### src/rtl/pp_iter_multiplier.sv
// ============================================================================
// Module   : pp_iter_multiplier
// Brief    : Iterative shift-and-add multiplier, PP_PER_CYC partial products/cycle.
// Revision : 1.0 - initial release
// ============================================================================
`default_nettype none

module pp_iter_multiplier #(
  parameter int WIDTH      = 24,
  parameter int PP_PER_CYC = 1
) (
  input  logic                 clk,
  input  logic                 rst_n,
  input  logic                 abort,
  input  logic                 in_valid,
  output logic                 in_ready,
  input  logic                 in_signed,
  input  logic [WIDTH-1:0]     a,
  input  logic [WIDTH-1:0]     b,
  output logic                 out_valid,
  input  logic                 out_ready,
  output logic [2*WIDTH-1:0]   product,
  output logic                 busy
);

  localparam int C_STEPS = WIDTH / PP_PER_CYC;
  localparam int C_CW    = $clog2(C_STEPS) + 1;

  generate
    if (WIDTH < 2 || PP_PER_CYC < 1 || (WIDTH % PP_PER_CYC) != 0) begin : g_param_check
      $error("pp_iter_multiplier: illegal WIDTH/PP_PER_CYC combination");
    end
  endgenerate

  typedef enum logic [1:0] {
    S_IDLE = 2'd0,
    S_CALC = 2'd1,
    S_DONE = 2'd2
  } state_t;

  state_t               state_q, state_d;
  logic [C_CW-1:0]      cnt_q, cnt_d;
  logic [2*WIDTH-1:0]   acc_q, acc_d;
  logic [2*WIDTH-1:0]   a_sh_q, a_sh_d;
  logic [WIDTH-1:0]     b_sh_q, b_sh_d;
  logic                 neg_q, neg_d;
  logic [2*WIDTH-1:0]   product_q, product_d;

  logic [WIDTH-1:0]     w_a_mag;
  logic [WIDTH-1:0]     w_b_mag;
  logic [2*WIDTH-1:0]   w_pp_sum;

  // Negating the most negative value wraps to 2^(WIDTH-1), which is the
  // correct magnitude when read back as unsigned.
  assign w_a_mag = (in_signed && a[WIDTH-1]) ? -a : a;
  assign w_b_mag = (in_signed && b[WIDTH-1]) ? -b : b;

  always_ff @(posedge clk or negedge rst_n) begin
    if (!rst_n) begin
      state_q   <= S_IDLE;
      cnt_q     <= '0;
      acc_q     <= '0;
      a_sh_q    <= '0;
      b_sh_q    <= '0;
      neg_q     <= 1'b0;
      product_q <= '0;
    end else begin
      state_q   <= state_d;
      cnt_q     <= cnt_d;
      acc_q     <= acc_d;
      a_sh_q    <= a_sh_d;
      b_sh_q    <= b_sh_d;
      neg_q     <= neg_d;
      product_q <= product_d;
    end
  end

  always_comb begin
    state_d   = state_q;
    cnt_d     = cnt_q;
    acc_d     = acc_q;
    a_sh_d    = a_sh_q;
    b_sh_d    = b_sh_q;
    neg_d     = neg_q;
    product_d = product_q;

    // Multiplicand is pre-shifted each step, so bit j of the shifted
    // multiplier selects a_sh << j for absolute bit counter+j.
    w_pp_sum = acc_q;
    for (int j = 0; j < PP_PER_CYC; j++) begin
      if (b_sh_q[j]) begin
        w_pp_sum = w_pp_sum + (a_sh_q << j);
      end
    end

    if (abort) begin
      state_d = S_IDLE;
    end else begin
      case (state_q)
        S_IDLE: begin
          if (in_valid) begin
            state_d = S_CALC;
            cnt_d   = '0;
            acc_d   = '0;
            a_sh_d  = {{WIDTH{1'b0}}, w_a_mag};
            b_sh_d  = w_b_mag;
            neg_d   = in_signed & (a[WIDTH-1] ^ b[WIDTH-1]);
          end
        end
        S_CALC: begin
          acc_d  = w_pp_sum;
          a_sh_d = a_sh_q << PP_PER_CYC;
          b_sh_d = b_sh_q >> PP_PER_CYC;
          cnt_d  = cnt_q + C_CW'(1);
          if (cnt_q == C_CW'(C_STEPS - 1)) begin
            product_d = neg_q ? -w_pp_sum : w_pp_sum;
            state_d   = S_DONE;
          end
        end
        S_DONE: begin
          if (out_ready) begin
            state_d = S_IDLE;
          end
        end
        default: state_d = S_IDLE;
      endcase
    end
  end

  assign in_ready  = (state_q == S_IDLE);
  assign out_valid = (state_q == S_DONE);
  assign busy      = (state_q != S_IDLE);
  assign product   = product_q;

endmodule

`default_nettype wire

### config.mk
export PLATFORM = ihp-sg13g2
export DESIGN_NAME = pp_iter_multiplier
export DESIGN_NICKNAME = d
export VERILOG_FILES = /design/src/rtl/pp_iter_multiplier.sv
export SDC_FILE = /design/constraint.sdc
export NUM_CORES = 1
export LEC_CHECK = 0
export ABC_AREA = 1
export BUFFER_PORTS_ARGS = -buffer_cell sg13g2_buf_2
export CORE_AREA = 20 20 253 187
export CTS_BUF_LIST = sg13g2_buf_8
export DETAILED_ROUTE_END_ITERATION = 12
export DIE_AREA = 0 0 273 207
export GPL_ROUTABILITY_DRIVEN = 0
export PLACE_DENSITY = 0.76
export SLEW_MARGIN = 20
export SYNTH_ARGS = -nofsm -noshare
export SYNTH_HDL_FRONTEND = slang
export SYNTH_SLANG_ARGS = --single-unit
### constraint.sdc
create_clock -name clk -period 3.2 [get_ports clk]
set_input_delay 0.64 -clock clk [delete_from_list [all_inputs] [get_ports clk]]
set_output_delay 0.64 -clock clk [all_outputs]
set_load 0.01 [all_outputs]
After elaboration in Yosys (flattened, before gate mapping)
Index checks and enable logic that the tools add are counted.
- register bits: 177
- bits of input ports: 54
- output and inout port bits: 51
- word-level logic and storage cells: 48
- add/sub/neg operators: 5
- eq/ne operators: 7
- multiplexer cells: 17
- bitwise gates (word level): 3
- reductions and logical operators: 9
- operators with widths (operator ; number):
    two-way mux 48 bit ; 4
    one-hot mux 48 bit (2 select lines) ; 2
    two-way mux 24 bit ; 3
    adder 48 bit ; 1
    negation 24 bit ; 2
    negation 48 bit ; 1
    one-hot mux 24 bit (2 select lines) ; 1
    one-hot mux 6 bit (2 select lines) ; 1
    AND reduction 3 bit ; 4
    two-way mux 2 bit ; 4
    adder 6 x 1 -> 6 bit (second input constant) ; 1
    equality test 6 x 5 -> 1 bit (second input constant) ; 1
    two-way mux 6 bit ; 1
    inequality test 3 bit (second input constant) ; 2
    one-hot mux 2 bit (3 select lines) ; 1
    nonzero test 2 bit ; 2
    inequality test 3 x 2 -> 1 bit (second input constant) ; 1
    equality test 2 x 1 -> 1 bit (second input constant) ; 1
    equality test 2 bit (second input constant) ; 1
    logical AND 1 bit ; 2
    logical NOT 2 bit ; 1
    inequality test 2 bit (second input constant) ; 1
    AND 1 bit ; 1
    inverter 1 bit ; 1
    bitwise XOR 1 bit ; 1

Longest topological paths before layout
Gate-level depths: netlist of run 1.
- word-level depth: 4
- mapped depth: 42
- mapped depth without buffers: 42

Least setup slack after synthesis of run 1
Ideal clock, no wire load.
- kind: reg-to-reg
- start: reg a_sh_q[1]
- end: reg product_q[45], in the netlist product[45]
- library setup time: 0.117 ns
- arrival: 3.051 ns
- data required time: 3.083 ns
- path slack: 0.032 ns
- stages on the path, launching flop included: 29
- path buffers: 0
- cell sequence: dfrbpq_1 > inv_2 > nand2_2 > and2_1 > nand2b_1 > a22oi_1 > nand2_2 > nor2_2 > nor2b_2 > nand2_2 > nor2_2 > nand3_1 > nor3_2 > nand3_1 > nor3_2 > nand3_1 > nor3_2 > nand3_1 > nor2_2 > nand4_1 > nor3_2 > nand3_1 > nor3_2 > nand3_1 > nor2b_2 > nand2_2 > nand3_1 > nand3_1 > nand2_2
- cells in the longest elaborated chain, start to end: 4
- ends and longest elaborated chain (what ; RTL line ; text):
    from (decl) ; 44 ; logic [2*WIDTH-1:0] a_sh_q, a_sh_d;
    from (signal assigned) ; 71 ; a_sh_q <= a_sh_d;
    adder 48 bit (*) ; 92 ; w_pp_sum = w_pp_sum + (a_sh_q << j);
    two-way mux 48 bit (*) ; 91 ; if (b_sh_q[j]) begin
    negation 48 bit ; 116 ; product_d = neg_q ? -w_pp_sum : w_pp_sum;
    two-way mux 48 bit (*) ; 116 ;
    to (signal assigned) ; 74 ; product_q <= product_d;
    to (decl) ; 47 ; logic [2*WIDTH-1:0] product_q, product_d;
Every way passes the cells marked *; elsewhere a longest branch is shown, timed or not.
A chain may end at the register's enable or synchronous reset.

Final worst setup path of run 1
- start: reg acc_q[1]
- end: reg product_q[43], in the netlist product[43]
- cells in the longest elaborated chain, start to end: 4
- ends and longest elaborated chain (what ; RTL line ; text):
    from (decl) ; 43 ; logic [2*WIDTH-1:0] acc_q, acc_d;
    from (signal assigned) ; 62 ; acc_q <= '0;
    from (signal assigned) ; 70 ; acc_q <= acc_d;
    adder 48 bit ; 92 ;
    two-way mux 48 bit (*) ; 91 ;
    negation 48 bit ; 116 ;
    two-way mux 48 bit (*) ; 116 ;
Marks and branches as above.

==> results of run 1 <==
cells in the mapped netlist (2+ instances only):
library cell,n,share of area
sg13g2_nand2_1,333,0.12
sg13g2_nor2_1,200,0.070
sg13g2_o21ai_1,193,0.085
sg13g2_dfrbpq_1,177,0.42
sg13g2_inv_1,172,0.045
sg13g2_a21oi_1,115,0.050
sg13g2_xnor2_1,69,0.048
sg13g2_nand3_1,60,0.026
sg13g2_buf_1,58,0.020
sg13g2_a22oi_1,47,0.025
sg13g2_xor2_1,37,0.026
sg13g2_nor2b_1,28,0.012
sg13g2_nand2b_1,22,0.0096
sg13g2_a21o_1,18,0.011
sg13g2_nor3_1,14,0.0061
sg13g2_nand2_2,10,0.0053
sg13g2_or2_1,6,0.0026
sg13g2_and2_1,5,0.0022
sg13g2_nand3b_1,5,0.0031
sg13g2_nand4_1,5,0.0026
sg13g2_nor3_2,5,0.0039
sg13g2_buf_2,4,0.0018
sg13g2_inv_2,3,0.0011
sg13g2_nor2_2,3,0.0016
sg13g2_nor4_1,3,0.0016
sg13g2_nor2b_2,2,0.0012
per-layer routing:
metal | share of wire | vias to the layer above
Metal5 | 0.0017 | -
Metal4 | 0.052 | 11
Metal3 | 0.45 | 390
Metal2 | 0.50 | 5359
Metal1 | - | 6078
critical path, delay by kind of cell (launching register included):
kind                      cells  cell delay, ps
AOI/OAI and AO/OA             2             260
buffers and inverters         5             460
and+or+nand+nor              23            2410
xor gates and xnor gates      1             110
DFF                           1             200
report_power, final:
group          internal [W]  switching, W  total [W]
Sequential          0.00335      0.000152    0.00350
Combinational      0.000632      0.000934    0.00157
Clock               0.00114      0.000688    0.00182
Total               0.00512       0.00177    0.00690
state kept, by name, summed over array words and instances, names as in the netlist:
name / flops
cnt_q: 6
b_sh_q: 24
a_sh_q: 48
acc_q: 48
product: 48
state_q: 2
neg_q: 1
how the worst max path moves through the flow:
stage                    from           to  slack [ps]  cells after the start
floorplan           a_sh_q[1]  product[45]          30                     28
global placement     acc_q[0]  product[45]         -30                     30
detailed placement  a_sh_q[1]  product[43]        -220                     28
CTS                  acc_q[1]  product[43]        -120                     29
global route         acc_q[1]  product[43]        -630                     31
finish               acc_q[1]  product[43]        -370                     31
final cells by class:
| cell class | instances | area share |
|---|---|---|
| Timing Repair Buffer | 394 | 0.127 |
| Multi-Input combinational cell | 1182 | 0.434 |
| Sequential cell | 177 | 0.350 |
| Clock inverter | 15 | 0.00330 |
| Inverter | 175 | 0.0388 |
| Clock buffer | 49 | 0.0467 |
kinds of logic (layout without fill, tap and decap cells):
family	Yosys count	after routing
XOR/XNOR	106	106
AND/OR/NAND/NOR	701	701
buffers and inverters	238	633
flip-flops	177	177
AO/OA/AOI/OAI	375	375
metrics by stage:
| step | instance area, µm² | util | total power [W] |
|---|---|---|---|
| floorplan | 20700 | - | 0.00436 |
| global placement | 22700 | 0.600 | 0.00482 |
| finish | 24800 | 0.654 | 0.00690 |
| CTS | 25000 | 0.660 | 0.00685 |
| global route | 24800 | 0.654 | 0.00719 |
| detailed placement | 22700 | 0.600 | 0.00487 |
what timing repair did:
action / 4_1_cts / 5_1_grt
pin swaps: 5 / 19
setup buffers: 142 / 15
hold buffers: 0 / 0
gates resized for setup: 8 / 42
setup endpoints to repair: 16 / 40
==> summary.md, run 1 <==
| Metric | Value |
|---|---|
| Routed wl Metal4 | `2450 µm` |
| Max-capacitance violation count | `0` |
| Setup slack of the worst register-to-register path | `-370 ps` |
| Rel. slew slack | `0.823` |
| Average wire per standard cell | `23.7 µm` |
| Final worst hold slack | `287 ps` |
| Deepest clock path buffer count | `3` |
| Arrival time worst endpoint | `3750 ps` |
| Number of library cell types mapped by synthesis | `29` |
| Fillers | `1995` |
| First-pass GRT wire length | `77000 µm` |
| Multi-input gate area in the final layout | `10700 µm²` |
| Clock slew seen by the registers of the worst setup and hold paths | `30 ps` |
| Crit path top cell by count | `sg13g2_nand3_1` |
| Number of DRC violations after detailed-routing iteration 0 | `624` |
| Post-DRT Antenna Nets | `0` |
| Metal4 demand-to-capacity share in global routing | `0.0107` |
| Floorplan die area | `56500 µm²` |
| Fraction of final layout cells sized beyond drive strength 1 | `0.114` |
| Worst setup timing slack at the placement stage | `-222 ps` |
| Outcome | `complete, but fails checks` |
| LEAKAGE | `946 nW` |
| Maximum operating frequency | `280 MHz` |
| Syn nets | `1651` |
| Master of the slowest instance on the critical path | `sg13g2_dfrbpq_2` |
| Most used cells in the layout excluding fill and tap cells | `sg13g2_nand2_1, sg13g2_buf_1, sg13g2_nor2_1` |
| Violated checks | `fanout limit, setup timing` |
| Drt total wl | `47200 µm` |
| Hold Startpoint | `product[44]` |
| Global-route Metal3 utilization | `0.184` |
| Number of clock buffers inserted by TritonCTS | `49` |
| Overall via count from detail_route | `11800` |
| Hold Path Sink | `product[44]` |
| Origin of the critical flop-to-flop path | `acc_q[1]` |
| Synth Cell Area | `20700 µm²` |
| Die width | `273 µm` |
| Worst-path maximum fanout | `3` |
| Number of top-level design ports | `105` |
| Vertical die dimension | `207 µm` |
| VDD IR-drop max | `0.0194 V` |
| Setup violations, final | `19` |
| Final critical-path setup slack | `-367 ps` |
| Minimum clock period after layout | `3570 ps` |
| Grt Metal2 use | `0.265` |
| Final clock skew | `8.85 ps` |
| Combinational family with the most area after synthesis | `simple AND/OR/NAND/NOR gates` |
| Share of synthesized cell area in and, or, nand and nor gates | `0.265` |
| Number of rows created at floorplan | `43` |
| Via count of the first global-routing pass | `12400` |
| H-tree depth | `5` |
| Most common library cell in the layout ignoring fill and taps | `sg13g2_nand2_1` |
| Worst Hold Class | `flip-flop to flip-flop` |
| Core area | `37800 µm²` |
| Main flop type after synthesis | `sg13g2_dfrbpq_1` |
| Number of detailed-route iterations in the first pass | `5` |
| Fin. max-slew vios | `0` |
| Total routing usage reported by global routing | `0.113` |
| Number of max-fanout violations in the final report | `1` |
| Portion of the post-synthesis area used by sequential elements | `0.419` |
| Non-filler instance count after layout | `1992` |
| Number of hold-slack violations in the final timing report | `0` |
| Root buffer cell | `sg13g2_buf_8` |
| Critical path capture point type | `flip-flop` |
| XOR/XNOR share of the synthesized area | `0.0744` |
| Startpoint type of the worst setup path | `flip-flop` |
| TritonCTS clock tree | `done` |
| Unrepaired setup endpoints after global routing | `yes` |
| TritonCTS sink count | `177` |
| HPWL after detailed placement | `35100 µm` |
| Total of buffers placed on input and output ports | `104` |
| Transition at the pin with the smallest max-transition slack | `443 ps` |
| Fraction of synthesized area in multiplexers | `0` |
| GR peak layer | `Metal2` |
| Crit Path Class | `flip-flop to flip-flop` |
| Initial core utilization | `0.547` |
| Register Area | `8670 µm²` |
| DRC viols | `0` |
| Largest stage delay on the critical path | `200 ps` |
| Largest net degree at the start of global routing | `17` |
| Syn Area/Cell | `13.0 µm²` |
| Sum of Metal3 wire segment lengths after detailed routing | `21300 µm` |
| Compound-cell area share of the yosys netlist | `0.172` |
| Number of register bits inferred by synthesis | `177` |
| Mean number of vias per cell | `5.94` |
| Number of placed instances, taps included | `1844` |
| Length of routed wiring on Metal2 | `23400 µm` |
| Required time at the endpoint of the critical path | `3380 ps` |
| Post-synthesis instance total | `1597` |
| Nets | `2033` |
| Number of antenna violations at the first check in global routing | `0` |
| Yosys Warn Count | `1` |
| Tap cells | `0` |
| Number of inserted diodes | `0` |
| Total negative slack | `-5080 ps` |
| Worst r2r dst | `product[43]` |
| Area growth from synthesis to final layout | `19.7%` |
| Source-to-sink clock delay at the later pin of the worst-skew pair | `310 ps` |
| Total power divided by cell area | `278 nW/µm²` |
| Overflow left after global routing | `0` |
| Fraction of the cycle the final worst path needs | `1.11` |
| WHS Path Cells | `2` |
| Cells on worst reg2reg path | `31` |
Power figures use the tool's default switching activity.
==> run 2: changes to the inputs <==
--- a/config.mk
+++ b/config.mk
@@ -7,12 +7,12 @@
 export LEC_CHECK = 0
 export ABC_AREA = 1
 export BUFFER_PORTS_ARGS = -buffer_cell sg13g2_buf_2
-export CORE_AREA = 20 20 253 187
+export CORE_AREA = 20 20 215 218
 export CTS_BUF_LIST = sg13g2_buf_8
 export DETAILED_ROUTE_END_ITERATION = 12
-export DIE_AREA = 0 0 273 207
+export DIE_AREA = 0 0 235 238
 export GPL_ROUTABILITY_DRIVEN = 0
-export PLACE_DENSITY = 0.76
+export PLACE_DENSITY = 0.77
 export SLEW_MARGIN = 20
 export SYNTH_ARGS = -nofsm -noshare
 export SYNTH_HDL_FRONTEND = slang
==> run 2 against run 1 <==
The run still ends with fanout limit, setup timing unresolved. Combinational power down 6%. Global-route usage down 1.1 points. Count of clock-buffer cells in the layout unchanged. Hold slack better by 7.6 ps. Register-to-register slack worse by 50 ps. Clock power about the same. Utilization down 0.53 points. Critical path type unchanged. Largest cell class unchanged.
==> summary.md, run 2 (synthesis gave the netlist of run 1 again) <==
| Metric | Value |
|---|---|
| Vertical die dimension | `238 µm` |
| DRC viols | `0` |
| Fin. max-slew vios | `0` |
| Startpoint type of the worst setup path | `flip-flop` |
| Number of detailed-route iterations in the first pass | `4` |
| Overall via count from detail_route | `11500` |
| Switching part of the total | `0.251` |
| Initial core utilization | `0.552` |
| First-pass GRT wire length | `69000 µm` |
| Mean number of vias per cell | `5.88` |
| Area growth from synthesis to final layout | `17.6%` |
| Post-DRT Antenna Nets | `0` |
| Number of inserted diodes | `0` |
| Non-filler instance count after layout | `1952` |
| Total power divided by cell area | `279 nW/µm²` |
| Total of buffers placed on input and output ports | `104` |
| Hold Startpoint | `product[47]` |
| Reg power frac | `0.516` |
| Worst-path maximum fanout | `3` |
| Most used cells in the layout excluding fill and tap cells | `sg13g2_nand2_1, sg13g2_buf_1, sg13g2_nor2_1` |
| Part of the power in the clock network | `0.266` |
| Minimum clock period after layout | `3620 ps` |
| VDD IR-drop max | `0.0102 V` |
| Outcome | `complete, but fails checks` |
| Int Pwr | `0.00508 W` |
| Number of antenna violations at the first check in global routing | `0` |
| Floorplan die area | `55900 µm²` |
| Psw | `0.00171 W` |
| Tap cells | `0` |
| Number of placed instances, taps included | `1838` |
| Rel. slew slack | `0.834` |
| Largest net degree at the start of global routing | `17` |
| Via count of the first global-routing pass | `11300` |
| Critical path capture point type | `flip-flop` |
| Root buffer cell | `sg13g2_buf_8` |
| Largest stage delay on the critical path | `190 ps` |
| Final clock skew | `11.8 ps` |
| Nets | `1993` |
| Cells on worst reg2reg path | `44` |
| Logic gate share of total power | `0.218` |
| Hold Path Sink | `product[47]` |
| Maximum operating frequency | `276 MHz` |
| TritonCTS sink count | `177` |
| Average wire per standard cell | `22.4 µm` |
| Most common library cell in the layout ignoring fill and taps | `sg13g2_nand2_1` |
| Crit path top cell by count | `sg13g2_buf_1` |
| Overflow left after global routing | `0` |
| Fraction of the cycle the final worst path needs | `1.13` |
| Unrepaired setup endpoints after global routing | `yes` |
| Transition at the pin with the smallest max-transition slack | `417 ps` |
| Required time at the endpoint of the critical path | `3380 ps` |
| Fraction of final layout cells sized beyond drive strength 1 | `0.103` |
| Origin of the critical flop-to-flop path | `acc_q[1]` |
| TritonCTS clock tree | `done` |
| Core area | `37500 µm²` |
| Total routing usage reported by global routing | `0.102` |
| Clock slew seen by the registers of the worst setup and hold paths | `30 ps` |
| Master of the slowest instance on the critical path | `sg13g2_dfrbpq_2` |
| Number of rows created at floorplan | `51` |
| Violated checks | `fanout limit, setup timing` |
| HPWL after detailed placement | `34100 µm` |
| Setup slack of the worst register-to-register path | `-420 ps` |
| Worst r2r dst | `product[7]` |
| Source-to-sink clock delay at the later pin of the worst-skew pair | `310 ps` |
| Crit Path Class | `flip-flop to flip-flop` |
| LEAKAGE | `947 nW` |
| Drt total wl | `43700 µm` |
| Number of DRC violations after detailed-routing iteration 0 | `585` |
| Final critical-path setup slack | `-419 ps` |
| Die width | `235 µm` |
| Worst Hold Class | `flip-flop to flip-flop` |
| Number of clock buffers inserted by TritonCTS | `49` |
| Fillers | `1970` |
| Number of max-fanout violations in the final report | `1` |
| Worst setup timing slack at the placement stage | `-105 ps` |
| Deepest clock path buffer count | `3` |
| Arrival time worst endpoint | `3800 ps` |
| WHS Path Cells | `2` |
| Number of hold-slack violations in the final timing report | `0` |
| Max-capacitance violation count | `0` |
| H-tree depth | `5` |
| Setup violations, final | `21` |
| Number of top-level design ports | `105` |
| Final worst hold slack | `294 ps` |
-- run 2: how the worst max path moves through the flow --
stage	start	end	slack, ps	cells after the start
2_1_floorplan	a_sh_q[1]	product[45]	30	28
3_3_place_gp	a[0]	a_sh_q[23]	100	23
3_5_place_dp	a_sh_q[1]	product[42]	-110	37
4_1_cts	a_sh_q[1]	product[42]	-50	31
5_1_grt	a_sh_q[1]	product[7]	-700	43
6_report	acc_q[1]	product[7]	-420	44
-- run 2: worst max-delay path, delay by kind of cell, from the launching register on --
| kind | cells | cell delay, ps |
|---|---|---|
| buffers and inverters | 31 | 2210 |
| and+or+nand+nor | 6 | 440 |
| AOI/OAI and AO/OA | 6 | 530 |
| DFF | 1 | 190 |
| xor gates and xnor gates | 1 | 130 |
-- run 2: routing by layer --
metal   GRT usage  routed length [µm]  part of all wire
Metal2      0.246               22500              0.51
Metal3      0.165               19100              0.44
Metal4    0.00361                2110             0.048
Metal5          0                  13           0.00030
-- run 2: stage by stage --
stage	setup TNS (ps)	util	instance area (µm²)	power (W)
after floorplan	0	-	20700	0.00436
after detailed placement	-645	0.604	22600	0.00486
after global routing	-10060	0.649	24300	0.00710
after global placement	0	0.604	22600	0.00481
after CTS	-131	0.642	24100	0.00668
final	-4560	0.649	24300	0.00679
-- run 2: final cells by class --
type                            count  area (µm²)  share of cell area
Clock buffer                       49        1160              0.0475
Clock inverter                     15        81.6             0.00336
Inverter                          175         960              0.0395
Multi-Input combinational cell   1182       10700               0.438
Sequential cell                   177        8680               0.357
Timing Repair Buffer              354        2800               0.115
-- run 2: timing repair --
action / 4_1_cts / 5_1_grt
setup buffers: 24 / 37
resized for setup: 3 / 18
hold buffers: 0 / 0
pin swaps: 3 / 13
setup endpoints to repair: 14 / 28
-- run 2: power by group through the flow --
stage	clock network, W	registers (W)	logic, W
CTS	0.00182	0.00350	0.00136
floorplan	0	0.00348	0.000881
detailed placement	0	0.00352	0.00134
finish	0.00181	0.00350	0.00148
global route	0.00193	0.00353	0.00165
global placement	0	0.00352	0.00130
==> run 3: changes to the inputs <==
--- a/config.mk
+++ b/config.mk
@@ -6,13 +6,14 @@
 export NUM_CORES = 1
 export LEC_CHECK = 0
 export ABC_AREA = 1
-export BUFFER_PORTS_ARGS = -buffer_cell sg13g2_buf_2
+export BUFFER_PORTS_ARGS = -buffer_cell sg13g2_buf_1
 export CORE_AREA = 20 20 215 218
 export CTS_BUF_LIST = sg13g2_buf_8
 export DETAILED_ROUTE_END_ITERATION = 12
 export DIE_AREA = 0 0 235 238
 export GPL_ROUTABILITY_DRIVEN = 0
 export PLACE_DENSITY = 0.77
+export RECOVER_POWER = 50
 export SLEW_MARGIN = 20
 export SYNTH_ARGS = -nofsm -noshare
 export SYNTH_HDL_FRONTEND = slang
==> run 3 against run 2 <==
The run still ends with fanout limit, setup timing unresolved. Maximum frequency is 3.9% higher. Design area is 1.1% lower. Register-to-register slack better by 140 ps. Count of clock-buffer cells in the layout stayed put. Worst setup slack better by 140 ps. Clock power hardly changed. Global-route usage is 0.14 points higher. Sequential power hardly changed. Sequential share of layout area is 0.38 points higher. Total power is 1.1% lower. Critical path depth is 10 lower. Largest cell class unchanged. Highest routed layer unchanged.
==> summary.md, run 3 (synthesis gave the netlist of run 1 again) <==
| Metric | Value |
|---|---|
| Outcome | `complete, but fails checks` |
| Violated checks | `fanout limit, setup timing` |
| Number of DRC violations after detailed-routing iteration 0 | `626` |
| Number of detailed-route iterations in the first pass | `4` |
| Crit path top cell by count | `sg13g2_nand2_2` |
| Tap cells | `0` |
| DRC viols | `0` |
| Multi-input gate area in the final layout | `10700 µm²` |
| VDD IR-drop max | `0.00557 V` |
| Number of antenna violations at the first check in global routing | `0` |
| TritonCTS sink count | `177` |
| Startpoint type of the worst setup path | `flip-flop` |
| Deepest clock path buffer count | `3` |
| Nets | `1982` |
| Largest stage delay on the critical path | `190 ps` |
| Final worst hold slack | `295 ps` |
| Worst Hold Class | `flip-flop to flip-flop` |
| Rel. slew slack | `0.829` |
| Number of placed instances, taps included | `1817` |
| Number of top-level design ports | `105` |
| Final critical-path setup slack | `-284 ps` |
| Final clock skew | `10.8 ps` |
| Most common library cell in the layout ignoring fill and taps | `sg13g2_buf_1` |
| Total power divided by cell area | `279 nW/µm²` |
| Master of the slowest instance on the critical path | `sg13g2_dfrbpq_1` |
| Unrepaired setup endpoints after global routing | `yes` |
| Most used cells in the layout excluding fill and tap cells | `sg13g2_buf_1, sg13g2_nand2_1, sg13g2_nor2_1` |
| Total routing usage reported by global routing | `0.103` |
| Number of hold-slack violations in the final timing report | `0` |
| Floorplan die area | `55900 µm²` |
| Area growth from synthesis to final layout | `16.3%` |
| Post-DRT Antenna Nets | `0` |
| Fin. max-slew vios | `0` |
| Source-to-sink clock delay at the later pin of the worst-skew pair | `310 ps` |
| Minimum clock period after layout | `3480 ps` |
| Die width | `235 µm` |
| Non-filler instance count after layout | `1941` |
| Number of max-fanout violations in the final report | `1` |
| Number of rows created at floorplan | `51` |
| Max-capacitance violation count | `0` |
| Number of inserted diodes | `0` |
| First-pass GRT wire length | `69800 µm` |
| Register Area | `8680 µm²` |
| Largest net degree at the start of global routing | `17` |
| HPWL after detailed placement | `33700 µm` |
| Transition at the pin with the smallest max-transition slack | `428 ps` |
| Fillers | `1931` |
| Clock slew seen by the registers of the worst setup and hold paths | `30 ps` |
| Total of buffers placed on input and output ports | `104` |
| Average wire per standard cell | `22.4 µm` |
| Arrival time worst endpoint | `3670 ps` |
| Initial core utilization | `0.552` |
| Core area | `37500 µm²` |
| Setup violations, final | `18` |
| Drt total wl | `43500 µm` |
| Worst setup timing slack at the placement stage | `-85.1 ps` |
| Overflow left after global routing | `0` |
| Mean number of vias per cell | `5.91` |
| Via count of the first global-routing pass | `11400` |
| Fraction of the cycle the final worst path needs | `1.09` |
| Number of clock buffers inserted by TritonCTS | `49` |
| Crit Path Class | `flip-flop to flip-flop` |
| Worst-path maximum fanout | `5` |
| Root buffer cell | `sg13g2_buf_8` |
| Critical path capture point type | `flip-flop` |
| Vertical die dimension | `238 µm` |
| Maximum operating frequency | `287 MHz` |
| Overall via count from detail_route | `11500` |
| LEAKAGE | `964 nW` |
| H-tree depth | `5` |
| TritonCTS clock tree | `done` |
| Fraction of final layout cells sized beyond drive strength 1 | `0.0556` |
| Required time at the endpoint of the critical path | `3390 ps` |
-- run 3: cell count changes in the layout (fill, tap and decap cells not counted), moves of 2 or more --
cell            before  now
sg13g2_nand2_2      19   29
sg13g2_buf_2       109    8
sg13g2_buf_1       243  334
sg13g2_a21oi_2       4    2
sg13g2_a21oi_1     112  114
sg13g2_nand2_1     324  314
-- run 3: final cells by class --
type                    instances  area share
clock inverters                15     0.00339
repair buffers                343       0.105
clock buffers                  49      0.0480
multi-input cells            1182       0.444
inverters                     175      0.0399
flip-flops and latches        177       0.360
-- run 3: repair_timing --
action,4_1_cts,5_1_grt
setup buffers,79,15
setup endpoints to repair,8,30
pin swaps,6,20
gates resized for setup,6,26
hold buffers,0,0
-- run 3: final timing paths --
check	endpoint	cells after the start	slack, ps	startpoint
worst max-delay path	product[44]	34	-280	a_sh_q[0]
worst min-delay path	product[44]	2	290	product[44]
worst max register to register	product[44]	34	-280	a_sh_q[0]
worst min register to register	product[44]	2	290	product[44]
max in group asynchronous	product[42]	4	1730	rst_n
min in group asynchronous	a_sh_q[13]	2	820	rst_n
-- run 3: layer usage --
| metal | part of all wire | global-route usage | wire [µm] | vias to the layer above |
|---|---|---|---|---|
| Metal1 | - | - | - | 5983 |
| Metal5 | 0.00076 | 0 | 33 | - |
| Metal2 | 0.52 | 0.255 | 22600 | 5146 |
| Metal3 | 0.43 | 0.163 | 18800 | 331 |
| Metal4 | 0.048 | 0.00323 | 2070 | 3 |
-- run 3: power by group --
part,internal (W),total (W),switching [W]
combinational,0.000540,0.00139,0.000851
clock,0.00114,0.00181,0.000676
sequential,0.00335,0.00351,0.000155
-- run 3: through the flow --
step	setup TNS [ps]	utilization	power (W)	area, µm²
2_1_floorplan	0	-	0.00436	20700
3_3_place_gp	0	0.595	0.00478	22300
3_5_place_dp	-392	0.595	0.00483	22300
4_1_cts	-3.22	0.644	0.00670	24100
5_1_grt	-9360	0.642	0.00701	24100
6_report	-3560	0.642	0.00671	24100
-- run 3: critical path, delay by kind of cell, from the launching register on --
kind / cells / cell delay, ps
buf+inv: 5 / 410
simple gates: 26 / 2550
compound gates: 3 / 210
flops: 1 / 190
